File: src/rtl/fpdiv_ctrl.sv
// Control sequencer for the single-multiplier Goldschmidt divide datapath.
// Moore FSM with registered outputs plus a numerator-refinement counter.
module fpdiv_ctrl #(
  parameter int ITERS = 3,
  parameter int CNT_W = 3
) (
  input  logic             clk,
  input  logic             reset,
  input  logic             start,
  output logic [1:0]       sel_muxa,
  output logic [1:0]       sel_muxb,
  output logic             loada,
  output logic             loadb,
  output logic             loadc,
  output logic             busy,
  output logic             done,
  output logic [CNT_W-1:0] iter
);

  if (ITERS < 1 || ITERS > 7) begin : g_bad_iters
    $error("fpdiv_ctrl: ITERS must be in 1..7");
  end
  if ((1 << CNT_W) <= ITERS) begin : g_bad_cnt_w
    $error("fpdiv_ctrl: CNT_W too narrow for ITERS");
  end

  typedef enum logic [2:0] {
    IDLE   = 3'd0,
    INIT_D = 3'd1,
    INIT_N = 3'd2,
    ITER_N = 3'd3,
    ITER_D = 3'd4,
    DONE   = 3'd5
  } state_t;

  localparam logic [CNT_W-1:0] ITERS_C = CNT_W'(ITERS);

  state_t           state_q, state_d;
  logic [CNT_W-1:0] iter_q, iter_d;
  logic [1:0]       sela_q, selb_q;
  logic             la_q, lb_q, lc_q, busy_q, done_q;

  always_comb begin
    state_d = state_q;
    iter_d  = iter_q;
    unique case (state_q)
      IDLE: begin
        if (start) begin
          state_d = INIT_D;
          iter_d  = '0;
        end
      end
      INIT_D: state_d = INIT_N;
      INIT_N: state_d = ITER_N;
      ITER_N: begin
        // The last refinement skips the final D update and goes straight to DONE.
        iter_d  = iter_q + CNT_W'(1);
        state_d = (iter_d == ITERS_C) ? DONE : ITER_D;
      end
      ITER_D: state_d = ITER_N;
      DONE:   state_d = IDLE;
      default: state_d = IDLE;
    endcase
  end

  // Outputs are registered from the next state so they line up with state_q.
  always_ff @(posedge clk) begin
    if (reset) begin
      state_q <= IDLE;
      iter_q  <= '0;
      sela_q  <= 2'b00;
      selb_q  <= 2'b00;
      la_q    <= 1'b0;
      lb_q    <= 1'b0;
      lc_q    <= 1'b0;
      busy_q  <= 1'b0;
      done_q  <= 1'b0;
    end else begin
      state_q <= state_d;
      iter_q  <= iter_d;
      sela_q  <= 2'b00;
      selb_q  <= 2'b00;
      la_q    <= 1'b0;
      lb_q    <= 1'b0;
      lc_q    <= 1'b0;
      busy_q  <= (state_d != IDLE);
      done_q  <= 1'b0;
      unique case (state_d)
        INIT_D: begin
          sela_q <= 2'b10;
          la_q   <= 1'b1;
          lb_q   <= 1'b1;
        end
        INIT_N: begin
          sela_q <= 2'b10;
          selb_q <= 2'b01;
          lc_q   <= 1'b1;
        end
        ITER_N: begin
          selb_q <= 2'b11;
          lc_q   <= 1'b1;
        end
        ITER_D: begin
          selb_q <= 2'b10;
          la_q   <= 1'b1;
          lb_q   <= 1'b1;
        end
        DONE:    done_q <= 1'b1;
        default: ;
      endcase
    end
  end

  assign sel_muxa = sela_q;
  assign sel_muxb = selb_q;
  assign loada    = la_q;
  assign loadb    = lb_q;
  assign loadc    = lc_q;
  assign busy     = busy_q;
  assign done     = done_q;
  assign iter     = iter_q;

`ifndef SYNTHESIS
  a_one_load:   assert property (@(posedge clk) !(loadb && loadc));
  a_loada_only: assert property (@(posedge clk) loada |-> loadb);
  a_sel_legal:  assert property (@(posedge clk) sel_muxa != 2'b11);
  a_done_prev:  assert property (@(posedge clk) disable iff (reset)
                                 done |-> ($past(state_q) == ITER_N));
`endif

endmodule

File: config.mk
export PLATFORM = ihp-sg13g2
export DESIGN_NAME = fpdiv_ctrl
export DESIGN_NICKNAME = d
export VERILOG_FILES = /design/src/rtl/fpdiv_ctrl.sv
export SDC_FILE = /design/constraint.sdc
export NUM_CORES = 1
export LEC_CHECK = 0
export BUFFER_PORTS_ARGS = -buffer_cell sg13g2_buf_4
export CAP_MARGIN = 20
export CORE_AREA = 20 20 83 86
export DETAILED_ROUTE_END_ITERATION = 10
export DIE_AREA = 0 0 103 106
export PLACE_DENSITY_LB_ADDON = 0.05
export SYNTH_ARGS = -nofsm -noshare
export SYNTH_HDL_FRONTEND = slang
export SYNTH_SLANG_ARGS = --single-unit
File: constraint.sdc
create_clock -name clk -period 0.85 [get_ports clk]
set_input_delay 0.17 -clock clk [delete_from_list [all_inputs] [get_ports clk]]
set_output_delay 0.17 -clock clk [all_outputs]
set_load 0.05 [all_outputs]
File: ihp-sg13g2_excerpts/config.mk
# Excerpt of ihp-sg13g2/config.mk
# A value set with ?= is a default, which the design's own settings replace.
export DONT_USE_CELLS += \
sg13g2_lgcp_1 \
sg13g2_sighold \
sg13g2_slgcp_1 \
sg13g2_dfrbp_2
export IO_PLACER_V ?= Metal2
export IO_PLACER_H ?= Metal3
export CORE_MARGIN ?= 17.5
export PLACE_DENSITY ?= 0.65
export MIN_ROUTING_LAYER    ?= Metal2
export MAX_ROUTING_LAYER    ?= Metal5
File: ihp-sg13g2_excerpts/tech.lef
# Excerpt of ihp-sg13g2/lef/sg13g2_tech.lef
LAYER Metal1
  TYPE ROUTING ;
  DIRECTION HORIZONTAL ;
  PITCH 0.42 ;
  WIDTH 0.16 ;
END Metal1
LAYER Metal2
  TYPE ROUTING ;
  DIRECTION VERTICAL ;
  PITCH 0.48 ;
  WIDTH 0.20 ;
END Metal2
LAYER Metal3
  TYPE ROUTING ;
  DIRECTION HORIZONTAL ;
  PITCH 0.42 ;
  WIDTH 0.20 ;
END Metal3
LAYER Metal4
  TYPE ROUTING ;
  DIRECTION VERTICAL ;
  PITCH 0.48 ;
  WIDTH 0.20 ;
END Metal4
LAYER Metal5
  TYPE ROUTING ;
  DIRECTION HORIZONTAL ;
  PITCH 0.42 ;
  WIDTH 0.20 ;
END Metal5
# Excerpt of ihp-sg13g2/lef/sg13g2_stdcell.lef
SITE CoreSite
  CLASS CORE ;
  SIZE 0.48 BY 3.78 ;
END CoreSite
File: ihp-sg13g2_excerpts/setRC.tcl
# Excerpt of ihp-sg13g2/setRC.tcl
# kohm/um and pF/um, for estimates until the routed wires are extracted.
set_layer_rc -layer Metal2 -resistance 2.53519E-03 -capacitance 1.69121E-04
set_layer_rc -layer Metal3 -resistance 1.54329E-03 -capacitance 1.82832E-04
set_layer_rc -layer Metal4 -resistance 6.31424E-04 -capacitance 1.66454E-04
set_layer_rc -layer Metal5 -resistance 6.84051E-04 -capacitance 8.57431E-05
set_wire_rc -signal -resistance 2.07259E-03 -capacitance 1.73072E-04
set_wire_rc -clock -resistance 2.48603E-03 -capacitance 1.44812E-04
File: ihp-sg13g2_excerpts/cells.lib
/* Excerpt of the cell library that the flow read, with its values unchanged. It holds, for a
   selection of cell families, the type with the most total area after synthesis of run 1. Some
   cells of the worst setup path after layout of run 1 are included. Some of that path's arcs have
   their delay table, with only the index points near the path's slews and loads. Of an arc's
   conditions, only those that set its delay on the path are kept. Everything else is left out. */
/* ihp-sg13g2/lib/sg13g2_stdcell_typ_1p20V_25C.lib */
library (sg13g2_stdcell_typ_1p20V_25C) {
  delay_model : table_lookup;
  capacitive_load_unit (1,pf);
  leakage_power_unit : "1pW";
  time_unit : "1ns";
  voltage_unit : "1V";
  nom_temperature : 25;
  nom_voltage : 1.2;
  operating_conditions (sg13g2_stdcell_typ_1p20V_25C) {
    process : 1;
    temperature : 25;
    voltage : 1.2;
  }
  lu_table_template (TIMING_DELAY_7x7ds1) {
    variable_1 : input_net_transition;
    variable_2 : total_output_net_capacitance;
  }
  cell (sg13g2_a221oi_1) {
    area : 14.5152;
    cell_leakage_power : 157.856;
    pin (Y) {
      direction : "output";
      function : "!((A1*A2)+(B1*B2)+C1)";
      timing () {
        related_pin : "B1";
        timing_sense : negative_unate;
        timing_type : combinational;
        when : "(A1 * !A2 * B2 * !C1)";
        cell_fall (TIMING_DELAY_7x7ds1) {
          index_1 ("0.0186, 0.0966");
          index_2 ("0.001, 0.0234");
          values ( \
            "0.0456987, 0.140543", \
            "0.0772352, 0.182867" \
          );
        }
      }
    }
    pin (A1) {
      direction : "input";
      capacitance : 0.00296655;
    }
    pin (A2) {
      direction : "input";
      capacitance : 0.00300247;
    }
    pin (B1) {
      direction : "input";
      capacitance : 0.00292453;
    }
    pin (B2) {
      direction : "input";
      capacitance : 0.00302059;
    }
    pin (C1) {
      direction : "input";
      capacitance : 0.0028559;
    }
  }
  cell (sg13g2_buf_1) {
    area : 7.2576;
    pin (X) {
      direction : "output";
      function : "A";
      timing () {
        related_pin : "A";
        timing_sense : positive_unate;
        timing_type : combinational;
        cell_rise (TIMING_DELAY_7x7ds1) {
          index_1 ("0.0186, 0.0966");
          index_2 ("0.001, 0.0234");
          values ( \
            "0.0497009, 0.115315", \
            "0.0829743, 0.149228" \
          );
        }
      }
    }
    pin (A) {
      direction : "input";
      capacitance : 0.00226339;
    }
  }
  cell (sg13g2_buf_16) {
    area : 45.36;
    cell_leakage_power : 1385.39;
    pin (X) {
      direction : "output";
      function : "A";
    }
    pin (A) {
      direction : "input";
      capacitance : 0.0170499;
    }
  }
  cell (sg13g2_dfrbpq_1) {
    area : 48.9888;
    cell_leakage_power : 510.516;
    pin (Q) {
      direction : "output";
      function : "IQ";
      timing () {
        related_pin : "CLK";
        timing_sense : non_unate;
        timing_type : rising_edge;
        cell_fall (TIMING_DELAY_7x7ds1) {
          index_1 ("0.0186, 0.0966");
          index_2 ("0.0234, 0.039");
          values ( \
            "0.209118, 0.243731", \
            "0.246853, 0.281603" \
          );
        }
      }
    }
    pin (CLK) {
      direction : "input";
      capacitance : 0.00276968;
    }
    pin (D) {
      direction : "input";
      capacitance : 0.00141962;
    }
    pin (RESET_B) {
      direction : "input";
      capacitance : 0.00508666;
    }
    ff (IQ,IQN) {
      clear : "RESET_B'";
      clocked_on : "CLK";
      next_state : "D";
    }
  }
  cell (sg13g2_nand2b_1) {
    area : 9.072;
    cell_leakage_power : 128.618;
    pin (Y) {
      direction : "output";
      function : "!(!A_N*B)";
    }
    pin (A_N) {
      direction : "input";
      capacitance : 0.00224218;
    }
    pin (B) {
      direction : "input";
      capacitance : 0.00302537;
    }
  }
  cell (sg13g2_nor2_2) {
    area : 10.8864;
    pin (Y) {
      direction : "output";
      function : "!(A+B)";
      timing () {
        related_pin : "A";
        timing_sense : negative_unate;
        timing_type : combinational;
        cell_rise (TIMING_DELAY_7x7ds1) {
          index_1 ("0.0186, 0.0966");
          index_2 ("0.001, 0.0234");
          values ( \
            "0.0393946, 0.106203", \
            "0.0627281, 0.136898" \
          );
        }
      }
    }
    pin (A) {
      direction : "input";
      capacitance : 0.00580332;
    }
    pin (B) {
      direction : "input";
      capacitance : 0.00560432;
    }
  }
  cell (sg13g2_nor3_1) {
    area : 9.072;
    cell_leakage_power : 95.0841;
    pin (Y) {
      direction : "output";
      function : "!(A+B+C)";
    }
    pin (A) {
      direction : "input";
      capacitance : 0.00301098;
    }
    pin (B) {
      direction : "input";
      capacitance : 0.00302226;
    }
    pin (C) {
      direction : "input";
      capacitance : 0.00289876;
    }
  }
  cell (sg13g2_or3_1) {
    area : 12.7008;
    pin (X) {
      direction : "output";
      function : "(A+B+C)";
      timing () {
        related_pin : "B";
        timing_sense : positive_unate;
        timing_type : combinational;
        cell_fall (TIMING_DELAY_7x7ds1) {
          index_1 ("0.0186, 0.0966");
          index_2 ("0.001, 0.0234");
          values ( \
            "0.128107, 0.203094", \
            "0.156272, 0.231527" \
          );
        }
      }
    }
    pin (A) {
      direction : "input";
      capacitance : 0.00259423;
    }
    pin (B) {
      direction : "input";
      capacitance : 0.00252763;
    }
    pin (C) {
      direction : "input";
      capacitance : 0.00240308;
    }
  }
}
After elaboration in Yosys (flattened, before gate mapping)
Cells that the tools add are included.

word-level totals
  register bits after elaboration = 14
  input port bits = 3
  output and inout port bits = 12
  logic and storage cells = 38

operators by class
  add/sub/neg operators = 1
  equal/unequal tests = 11
  muxes and demuxes = 10
  reductions and logical operators = 8

operators with widths
  cell                                            number
  == test 3 x 2 -> 1 bit (second input constant)  5
  case mux 3 bit (4 select lines)                 1
  == test 3 bit (second input constant)           3
  OR reduction 2 bit                              4
  == test 3 x 1 -> 1 bit (second input constant)  2
  2-to-1 mux 3 bit                                2
  case mux 2 bit (3 select lines)                 1
  case mux 3 bit (2 select lines)                 1
  2-to-1 mux 1 bit                                4
  adder 3 x 1 -> 3 bit (second input constant)    1
  logical NOT 3 bit                               1
  nonzero test 3 bit                              1
  2-to-1 mux 2 bit                                1
  != test 2 bit (second input constant)           1
  AND reduction 2 bit                             1
  nonzero test 2 bit                              1

Longest topological paths before layout
Gate-level depths: netlist of run 1.

  depth after elaboration = 7
  gate-level depth with buffers = 4
  depth with buffers taken out = 3

Least setup slack after synthesis of run 1
Ideal clock, no wire load.

  path type = register to register
  start = register state_q[1]
  end = register iter_q[1], in the netlist iter[1]
  setup time = 0.121 ns
  data arrival time = 0.798 ns
  data required time = 0.729 ns
  path slack = -0.070 ns
  cell stages (with the launch flop) = 4
  buffers on the path = 0
  clock period less this slack = 0.920 ns
  cells stage by stage = dfrbpq_1 > and2_2 > a221oi_1 > or3_1

between the ends
  cells in the longest elaborated chain, start to end = 3
  elaborated cells between the ends (all ways) = 6
  those cells by class = eq/ne (2); mux (1); reduce/logical (3)

RTL lines
  element                                                               RTL line  text
  from (decl)                                                           38        state_t state_q, state_d;
  from (signal assigned)                                                79        state_q <= state_d;
  == test 3 x 2 -> 1 bit / logical NOT 3 bit (equally long branches)    46        unique case (state_q)
  nonzero test 2 bit (no line) / != test 2 bit (equally long branches)  --
  AND reduction 2 bit (no line)                                         --
  to (signal assigned)                                                  80        iter_q <= iter_d;
  to (decl)                                                             39        logic [CNT_W-1:0] iter_q, iter_d;

Several ways; a longest one is shown, not always the timed one.
A chain may end at the register's enable or synchronous reset.

Worst setup path in the final report of run 1
  start = register state_q[0]
  end = register iter_q[1], in the netlist iter[1]

Same word-level chain as after synthesis.

Use of the excerpt's cells after synthesis of run 1
cells by type
  cell                           number  total area (um2)
  dfrbpq_1                       12      587.9
  a221oi_1                       4       58.1
  buf_16                         1       45.4
  nor3_1                         5       45.4
  nand2b_1                       4       36.3
  buf_1                          2       14.5
  or3_1                          1       12.7
  nor2_2                         1       10.9
  types not in the excerpt (18)  33      299.4
  all cells                      63      1110.4

Worst setup path after layout of run 1, arc by arc
With extracted wires. A load is pins plus wire; the timer also models wire resistance, so a delay can differ from the table's value at that load.

start of the path
  path type = register to register
  clock arrival at the launching flip-flop = 0.1686 ns

arc by arc
  cell      pins      transitions   input wire delay (ns)  input slew (ns)  fanout  output load (pF)  cell delay (ns)  output arrival (ns)
  dfrbpq_1  CLK to Q  rise to fall  0.0000                 0.0692           6       0.0258            0.2387           0.4073
  nor2_2    A to Y    fall to rise  0.0002                 0.0847           5       0.0180            0.1146           0.5221
  buf_1     A to X    rise to rise  0.0001                 0.0929           2       0.0089            0.1048           0.6269
  a221oi_1  B1 to Y   rise to fall  0.0001                 0.0468           1       0.0040            0.0701           0.6971
  or3_1     B to X    fall to fall  0.0000                 0.0791           1       0.0027            0.1556           0.8528

end of the path
  data arrival time = 0.8528 ns
  data required time = 0.9140 ns
  path slack = 0.0612 ns

==> metrics.md, run 1 <==
| Metric | Value |
|---|---|
| CTS tree | `done` |
| CTS buffer count | `3` |
| Ranking of synthesized cells by area | `dfrbpq_1 53%, a221oi_1 5.2%, buf_16 4.1%` |
| Most frequent cell after synthesis | `dfrbpq_1` |
| CTS hold repair buffers | `0` |
| Sequential Power Share | `0.635` |
| Hold WS | `0.189 ns` |
| Maxcap violations | `0` |
| Net count, final | `99` |
| First-pass GRT wire length | `3.26 mm` |
| Post-synth top cells | `12 x dfrbpq_1, 5 x inv_1, 5 x nor3_1` |
| Top cell type's share of synthesized area | `0.529` |
| Vias in the first global route | `521` |
| Static leakage | `152 nW` |
| Sequential element share of the synthesized area | `0.529` |
| Core ar. | `3770 sq um` |
| Crit path to | `iter[1]` |
| Synth unique cells | `26` |
| Start point of the critical path | `state_q[0]` |
| GR Util All Layers | `0.0280` |
| Post-route clock period utilization | `0.928` |
| Die Y-Extent | `106 um` |
| Final setup violation count | `0` |
| CTS sink cnt | `12` |
| Status | `completed` |
| Initial antenna violation count | `0` |
| Fillers | `250` |
| Cells after Synth | `63` |
| Clock latency on the worst-skew pair | `0.17 ns` |
| H-tree depth | `1` |
| Switching Fraction | `0.232` |
| Hold Path Class | `in -> reg` |
| Pint | `1.03 mW` |
| Site Rows | `16` |
| Max-fanout violation count | `0` |
| Setup_tns | `0 ns` |
| Fraction of layout cells with a size suffix above 1 | `0.232` |
| Synthesis Warnings | `1` |
| Routed Antenna Nets | `0` |
| GPL Wtd Cong | `0.462` |
| CP startpoint kind | `flop` |
| Vias | `483` |
| Cell taking the most area after synthesis | `dfrbpq_1` |
| Final hold violation count | `0` |
| Worst-Margin Slew | `0.159 ns` |
| Slew Limit Fails | `0` |
| CP Max Fanout | `6` |
| Well Taps | `0` |
| Post-DR wirelength/cell | `19.9 um` |
| WP data arrival | `0.85 ns` |
| R2R cell count | `4` |
| Gate power share | `0.214` |
| HPWL Detailed | `1.46 mm` |
| Crit path setup slack, layout | `0.0612 ns` |
| Reg2reg start | `state_q[0]` |
| Dominant synthesized flop cell | `dfrbpq_1` |
| Pwr dens | `943 nW/um^2` |
| Hold depth | `3` |
| Syn avg cell area | `17.6 sq um` |
| Worst slew margin | `0.937` |
| 1st-iter DRT viols | `41` |
| Antenna diodes | `0` |
| Clk pwr share | `0.151` |
| Die X | `103 um` |
| Switching pwr | `0.311 mW` |
| Fmax | `1270 MHz` |
| Grt total ovfl | `0` |
| Synth Cell Area | `1110 sq um` |
| Largest net degree at the start of global routing | `9` |
| Residual DRC | `0` |
| Drt first pass iters | `4` |
| Critical Path RT | `0.91 ns` |
| Yosys reg bits | `12` |
| Clk pin slew, worst setup/hold paths | `0.07 ns` |
| Routed Wire Length | `1.89 mm` |
| Area grow syn2layout | `27.8%` |
| Crit Path Category | `reg -> reg` |
| IO Pins | `15` |
| Post-route minimum period | `0.789 ns` |
| Clk_skew | `0.000296 ns` |
| Final Power | `1.34 mW` |
| Input/output buffers | `13` |
| RR Endpoint | `iter[1]` |
| Peak VDD IR | `3.38 mV` |
| Vias/cell | `5.08` |
| R2R setup slack | `0.06 ns` |
| Starting Density | `0.294` |
| Worst-case clock buffer depth | `2` |
| Critical Path Sink Type | `flop` |
| Pre-CTS setup slack | `0.0722 ns` |
| Clock root buffer | `buf_2` |
| Die area | `10900 sq um` |
[cells by family (layout without fill, tap and decap cells)]
family          Yosys count  in the layout  synth area share
mux                       1              1            0.0163
xor+xnor                  2              2            0.0261
other cells               2             13            0.0131
simple gates             26             26             0.212
compound gates           11             11             0.116
buf+inv                   9             30            0.0866
flops                    12             12             0.529
[placed cells by master, fill, tap and decap left out, drive strengths merged]
cell | netlist | layout
buf | 4 | 25
tiehi | 1 | 12
dfrbpq | 12 | 12
inv | 5 | 5
nor3 | 5 | 5
nor2 | 5 | 5
nand2b | 4 | 4
a221oi | 4 | 4
o21ai | 3 | 3
nand2 | 3 | 3
or2 | 2 | 2
a21o | 2 | 2
nor4 | 2 | 2
a21oi | 2 | 2
xor2 | 1 | 1
xnor2 | 1 | 1
and2 | 1 | 1
nor2b | 1 | 1
nand3 | 1 | 1
or3 | 1 | 1
nand4 | 1 | 1
mux2 | 1 | 1
tielo | 1 | 1
[worst max-delay path: stages, from the launching register on]
cell      delay [ns]
dfrbpq_1        0.24
nor2_2          0.11
buf_1           0.10
a221oi_1        0.07
or3_1           0.16
[layer usage]
layer	wire, um	vias to the layer above	global-route usage
Metal1	-	275	-
Metal2	1070	197	0.0726
Metal3	806	9	0.0438
Metal4	13	2	0
Metal5	3	-	0
[power groups by stage]
| stage | Clock [mW] | Combinational, mW | Sequential [mW] |
|---|---|---|---|
| 2_1_floorplan | 0 | 0.129 | 0.934 |
| 3_3_place_gp | 0 | 0.264 | 0.865 |
| 3_5_place_dp | 0 | 0.258 | 0.865 |
| 4_1_cts | 0.208 | 0.268 | 0.849 |
| 5_1_grt | 0.231 | 0.312 | 0.853 |
| 6_report | 0.202 | 0.286 | 0.849 |
[sequential cells by signal, indices dropped and copies added (netlist names)]
signal and flops:
iter 3, state_q 3, done 1, sel_muxb 2, loadb 1, busy 1
sel_muxa 1
[cell type report]
class | count | area [sq um] | area share
Clock buffer | 4 | 34.5 | 0.0243
Tie cell | 13 | 94.3 | 0.0665
Multi-Input combinational cell | 40 | 412 | 0.290
Inverter | 5 | 27.2 | 0.0192
Sequential cell | 12 | 593 | 0.418
Timing Repair Buffer | 21 | 258 | 0.182
[timing repair]
| item | CTS | global route |
|---|---|---|
| setup buffers | 0 | 4 |
| resized for setup | 1 | 3 |
| endpoints found under the setup margin | 1 | 4 |
| pin swaps | 0 | 1 |
| endpoints found under the hold margin | 0 | 0 |
[how the worst min path moves through the flow]
stage / startpoint / to / slack (ns)
floorplan: start / loadb / 0.27
global placement: state_q[1] / done / 0.36
detailed placement: state_q[1] / done / 0.34
CTS: start / sel_muxa[1] / 0.18
global route: start / sel_muxa[1] / 0.17
finish: start / sel_muxa[1] / 0.19
[through the flow]
stage / util / cells / instance area (sq um)
after floorplan: - / 74 / 1190
after global placement: 0.355 / 87 / 1340
after detailed placement: 0.355 / 87 / 1340
after CTS: 0.367 / 91 / 1380
after global routing: 0.376 / 95 / 1420
final: 0.376 / 95 / 1420
(Power assumes the default switching activity.)
==> run 2: changes to the inputs <==
Settings changed: REMOVE_ABC_BUFFERS set to 1.
==> run 2 against run 1 <==
Against the previous run: die area did not move; total power shrank 2.7%; highest routed layer is now Metal4; design area fell by 2.6%.
==> metrics.md, run 2 (synthesized netlist as in run 1, its figures left out) <==
| Metric | Value |
|---|---|
| Vias | `478 (was 483)` |
| Reg2reg start | `state_q[0] (unchanged)` |
| Starting Density | `0.294 (unchanged)` |
| CTS buffer count | `3 (unchanged)` |
| Die Y-Extent | `106 um (unchanged)` |
| Vias/cell | `5.31 (was 5.08)` |
| CTS sink cnt | `12 (unchanged)` |
| Sequential Power Share | `0.653 (was 0.635)` |
| Fraction of layout cells with a size suffix above 1 | `0.244 (was 0.232)` |
| Worst-case clock buffer depth | `2 (unchanged)` |
| Drt first pass iters | `3 (was 4)` |
| HP Start | `reset (was start)` |
| Antenna diodes | `0 (unchanged)` |
| Residual DRC | `0 (unchanged)` |
| Setup_tns | `0 ns (unchanged)` |
| Hold depth | `2 (was 3)` |
| Post-route minimum period | `0.789 ns (about the same)` |
| Placed cell area | `1340 sq um (about the same)` |
| Core Util, Final | `0.366 (was 0.376)` |
| Wire length on Metal4 | `28 um (was 13 um)` |
| GR Util All Layers | `0.0250 (was 0.0280)` |
| Core ar. | `3770 sq um (unchanged)` |
| Clk pwr share | `0.141 (was 0.151)` |
| WP data arrival | `0.62 ns (was 0.85 ns)` |
| Grt total ovfl | `0 (unchanged)` |
| Start point of the critical path | `iter[1] (was state_q[0])` |
| Post-route clock period utilization | `0.928 (about the same)` |
| Critical path buffer and inverter count | `1 (unchanged)` |
| Fillers | `250 (unchanged)` |
| WP depth | `1 (was 4)` |
| Routed Antenna Nets | `0 (unchanged)` |
| CTS tree | `done (unchanged)` |
| Critical Path Sink Type | `output port (was flop)` |
| Critical Path RT | `0.68 ns (was 0.91 ns)` |
| Routed Wire Length | `1.78 mm (was 1.89 mm)` |
| Final hold violation count | `0 (unchanged)` |
| Final setup violation count | `0 (unchanged)` |
| First-pass GRT wire length | `2.92 mm (was 3.26 mm)` |
| Post-DR wirelength/cell | `19.8 um (was 19.9 um)` |
| Status | `completed (unchanged)` |
| Post-route cell area | `1380 sq um (was 1420 sq um)` |
| HPWL Detailed | `1.43 mm (was 1.46 mm)` |
| IO Pins | `15 (unchanged)` |
| Peak VDD IR | `4.67 mV (was 3.38 mV)` |
| Hold Path Class | `in -> reg (unchanged)` |
| GPL Wtd Cong | `0.460 (was 0.462)` |
| Hold WS | `0.151 ns (was 0.189 ns)` |
| Vias in the first global route | `491 (was 521)` |
| Initial antenna violation count | `0 (unchanged)` |
| Die area | `10900 sq um (unchanged)` |
| CP startpoint kind | `flop (unchanged)` |
| CP Max Fanout | `8 (was 6)` |
| Area grow syn2layout | `24.5% (was 27.8%)` |
| Maxcap violations | `0 (unchanged)` |
| Metal2 WL | `979 um (was 1.07 mm)` |
| Worst-Margin Slew | `0.162 ns (was 0.159 ns)` |
| Most frequent cells in the layout | `12 x tiehi, 12 x buf_4, 10 x dfrbpq_1 (was 12 x tiehi, 12 x buf_4, 9 x dfrbpq_1, 8 x buf_1)` |
| Clk_skew | `0.00343 ns (was 0.000296 ns)` |
| 1st-iter DRT viols | `26 (was 41)` |
| Input/output buffers | `13 (unchanged)` |
| Pint | `1.00 mW (was 1.03 mW)` |
| Slew Limit Fails | `0 (unchanged)` |
| Metal3 Wirelength | `770 um (was 806 um)` |
| Well Taps | `0 (unchanged)` |
| Slowest cell on the critical path | `dfrbpq_1 (unchanged)` |
| Clk pin slew, worst setup/hold paths | `0.07 ns (about the same)` |
| R2R cell count | `4 (unchanged)` |
| Clock latency on the worst-skew pair | `0.17 ns (about the same)` |
| R2R setup slack | `0.08 ns (was 0.06 ns)` |
| H-tree depth | `1 (unchanged)` |
| Switching pwr | `0.300 mW (was 0.311 mW)` |
| Critical path, cell by cell | `buf_4 (was nor2_2, buf_1, a221oi_1, or3_1)` |
| Pre-CTS setup slack | `0.0790 ns (was 0.0722 ns)` |
| Net count, final | `95 (was 99)` |
| Crit Path Category | `reg -> out (was reg -> reg)` |
| Gate power share | `0.206 (was 0.214)` |
| Fmax | `1270 MHz (about the same)` |
| Clock root buffer | `buf_2 (unchanged)` |
| Crit path max-delay family | `flip-flops (was simple AND/OR/NAND/NOR gates)` |
| Slowest cell delay on critical path | `0.28 ns (was 0.24 ns)` |
| Crit path setup slack, layout | `0.0609 ns (was 0.0612 ns)` |
| Pwr dens | `942 nW/um^2 (was 943 nW/um^2)` |
| Worst slew margin | `0.935 (was 0.937)` |
| Switching Fraction | `0.231 (was 0.232)` |
| Site Rows | `16 (unchanged)` |
| Max-fanout violation count | `0 (unchanged)` |
| Largest net degree at the start of global routing | `9 (unchanged)` |
| Static leakage | `154 nW (was 152 nW)` |
| Die X | `103 um (unchanged)` |
run 2: final cells by class:
| class | instances | area [sq um] | area share |
|---|---|---|---|
| flip-flops and latches | 12 | 591 | 0.428 |
| multi-input cells | 40 | 412 | 0.298 |
| repair buffers | 17 | 230 | 0.167 |
| tie cells | 13 | 94.3 | 0.0682 |
| clock buffers | 3 | 27.2 | 0.0197 |
| inverters | 5 | 27.2 | 0.0197 |
run 2: power by group through the flow:
stage	Sequential (mW)	Clock (mW)	Combinational, mW
6_report	0.850	0.184	0.269
2_1_floorplan	0.945	0	0.0765
4_1_cts	0.845	0.195	0.261
3_5_place_dp	0.861	0	0.259
3_3_place_gp	0.860	0	0.265
5_1_grt	0.852	0.221	0.291
run 2: final timing paths:
kind	end
max	iter[1]
min	busy
max reg2reg	state_q[1]
min reg2reg	done
run 2: per-layer routing:
metal | track usage | share of wire | vias up
Metal5 | 0 | 0 | -
Metal4 | 0 | 0.016 | 0
Metal3 | 0.0372 | 0.43 | 4
Metal2 | 0.0676 | 0.55 | 209
Metal1 | - | - | 265
run 2: stage by stage:
stage / total power [mW] / instances
after floorplan: 1.02 / 70
after detailed placement: 1.12 / 87
after global placement: 1.13 / 87
final: 1.30 / 90
after CTS: 1.30 / 90
after global routing: 1.36 / 90
run 2: repair_timing:
item | 4_1_cts | 5_1_grt
endpoints found under the setup margin | 1 | 5
pin swaps | 0 | 0
resized for setup | 1 | 4
hold buffers | 0 | 0
setup buffers | 0 | 0
==> run 3: changes to the inputs <==
Settings changed: CTS_BUF_LIST set to sg13g2_buf_4 sg13g2_buf_8.
==> run 3 against run 2 <==
Against the previous run: register-to-register slack barely moved; utilization is 0.14 points higher; critical path depth rose by 1; cell count unchanged; clock skew shrank 0.0018 ns; combinational power fell by 3%; highest routed layer unchanged; critical path type unchanged; via count is 0.21% lower; setup slack improved by 0.0033 ns; fmax up 0.42%; global-route usage barely moved.
==> metrics.md, run 3 (synthesized netlist as in run 1, its figures left out) <==
| Metric | Value |
|---|---|
| Status | `completed (unchanged)` |
| 1st-iter DRT viols | `38 (was 26)` |
| Die area | `10900 sq um (unchanged)` |
| GR Util All Layers | `0.0248 (was 0.0250)` |
| Starting Density | `0.294 (unchanged)` |
| Most frequent cells in the layout | `16 x buf_4, 12 x tiehi, 11 x dfrbpq_1, 5 x inv_1, 5 x nor3_1 (was 12 x tiehi, 12 x buf_4, 10 x dfrbpq_1)` |
| Clk pwr share | `0.182 (was 0.141)` |
| RSZ-0062 raised after global routing | `false` |
| Die X | `103 um (unchanged)` |
| CTS tree | `done (unchanged)` |
| Vias | `477 (was 478)` |
| Input/output buffers | `13 (unchanged)` |
| Clk pin slew, worst setup/hold paths | `0.04 ns (was 0.07 ns)` |
| Largest net degree at the start of global routing | `9 (unchanged)` |
| Post-route clock period utilization | `0.925 (was 0.928)` |
| Die Y-Extent | `106 um (unchanged)` |
| Pint | `1.06 mW (was 1.00 mW)` |
| Clk_skew | `0.00164 ns (was 0.00343 ns)` |
| Fraction of layout cells with a size suffix above 1 | `0.233 (was 0.244)` |
| Gate power share | `0.191 (was 0.206)` |
| Area grow syn2layout | `25.0% (was 24.5%)` |
| Storage element area | `590 sq um (was 591 sq um)` |
| Fillers | `247 (was 250)` |
| Vias/cell | `5.30 (was 5.31)` |
| Hold Path Class | `in -> reg (unchanged)` |
| Clock latency on the worst-skew pair | `0.17 ns (about the same)` |
| Maxcap violations | `0 (unchanged)` |
| CP startpoint kind | `flop (unchanged)` |
| Area of the multi-input gates | `412 sq um (unchanged)` |
| Core Util, Final | `0.368 (was 0.366)` |
| Switching Fraction | `0.223 (was 0.231)` |
| Post-DR wirelength/cell | `19.6 um (was 19.8 um)` |
| Static leakage | `155 nW (was 154 nW)` |
| Max-fanout violation count | `0 (unchanged)` |
| Critical Path RT | `0.68 ns (about the same)` |
| Site Rows | `16 (unchanged)` |
| Worst-Margin Slew | `0.148 ns (was 0.162 ns)` |
| GPL Wtd Cong | `0.460 (unchanged)` |
| Post-route cell area | `1390 sq um (was 1380 sq um)` |
| Worst-case clock buffer depth | `2 (unchanged)` |
| Setup_tns | `0 ns (unchanged)` |
| Hold depth | `2 (unchanged)` |
| Vias in the first global route | `490 (was 491)` |
| Post-CTS setup buffers | `0 (unchanged)` |
| Slew Limit Fails | `0 (unchanged)` |
| Crit Path Category | `reg -> out (unchanged)` |
| Final setup violation count | `0 (unchanged)` |
| Sequential Power Share | `0.626 (was 0.653)` |
| CTS sink cnt | `12 (unchanged)` |
| Post-route minimum period | `0.786 ns (was 0.789 ns)` |
| R2R cell count | `3 (was 4)` |
| Pwr dens | `981 nW/um^2 (was 942 nW/um^2)` |
| Drt first pass iters | `4 (was 3)` |
| WP data arrival | `0.62 ns (about the same)` |
| CTS buffer count | `3 (unchanged)` |
| Clock root buffer | `buf_4 (was buf_2)` |
| HPWL Detailed | `1.43 mm (unchanged)` |
| Fmax | `1270 MHz (about the same)` |
| Critical Path Sink Type | `output port (unchanged)` |
| Routed Antenna Nets | `0 (unchanged)` |
| Routed Wire Length | `1.76 mm (was 1.78 mm)` |
| CP Max Fanout | `5 (was 8)` |
| Final hold violation count | `0 (unchanged)` |
| IO Pins | `15 (unchanged)` |
| Peak VDD IR | `4.20 mV (was 4.67 mV)` |
| CTS hold repair buffers | `0 (unchanged)` |
| CTS resizes | `1 (unchanged)` |
| Core ar. | `3770 sq um (unchanged)` |
| Grt total ovfl | `0 (unchanged)` |
| Commonest non-fill, non-tap cell in the layout | `buf_4` |
| Placed cell area | `1340 sq um (unchanged)` |
| First-pass GRT wire length | `2.91 mm (was 2.92 mm)` |
| Initial antenna violation count | `0 (unchanged)` |
| Residual DRC | `0 (unchanged)` |
| Antenna diodes | `0 (unchanged)` |
| Net count, final | `95 (unchanged)` |
| Switching pwr | `0.303 mW (was 0.300 mW)` |
| Worst slew margin | `0.941 (was 0.935)` |
| H-tree depth | `1 (unchanged)` |
| Well Taps | `0 (unchanged)` |
[run 3: cell types whose count changed in the layout (fill, tap and decap cells not counted)]
cell / before / now
buf_4: 12 / 16
buf_8: 1 / 0
buf_2: 5 / 2
dfrbpq_2: 2 / 1
dfrbpq_1: 10 / 11
[run 3: worst paths after layout]
path	startpoint	end	slack [ns]
max	state_q[1]	loadc	0.06
min	reset	busy	0.15
max reg2reg	state_q[2]	iter[0]	0.08
min reg2reg	state_q[1]	done	0.35
[run 3: per-layer routing]
layer   routed length (um)  GRT usage  up-vias
Metal4                   7          0        0
Metal5                   0          0        -
Metal3                 772     0.0365        5
Metal2                 981     0.0671      206
Metal1                   -          -      266
[run 3: power by group through the flow]
stage / clock network [mW] / registers (mW) / logic, mW
finish: 0.248 / 0.853 / 0.260
global route: 0.282 / 0.858 / 0.283
CTS: 0.259 / 0.851 / 0.261
detailed placement: 0 / 0.861 / 0.259
global placement: 0 / 0.860 / 0.265
floorplan: 0 / 0.945 / 0.0765
[run 3: through the flow]
step                power, mW  cells  hold slack, ns  worst slack, ns
floorplan                1.02     70           0.223          -0.0697
finish                   1.36     90           0.152           0.0642
CTS                      1.37     90           0.149           0.0166
detailed placement       1.12     87           0.333           0.0790
global placement         1.13     87           0.333           0.0534
global route             1.42     90           0.146          0.00787
[run 3: worst max-delay path: stages, from the launching register on]
cell and delay, ns:
dfrbpq_2 0.21, buf_2 0.10, buf_4 0.13
[run 3: layout make-up]
cell class | instances | share of cell area
Tie cell | 13 | 0.0680
Timing Repair Buffer | 17 | 0.159
Sequential cell | 12 | 0.425
Inverter | 5 | 0.0196
Multi-Input combinational cell | 40 | 0.297
Clock buffer | 3 | 0.0314
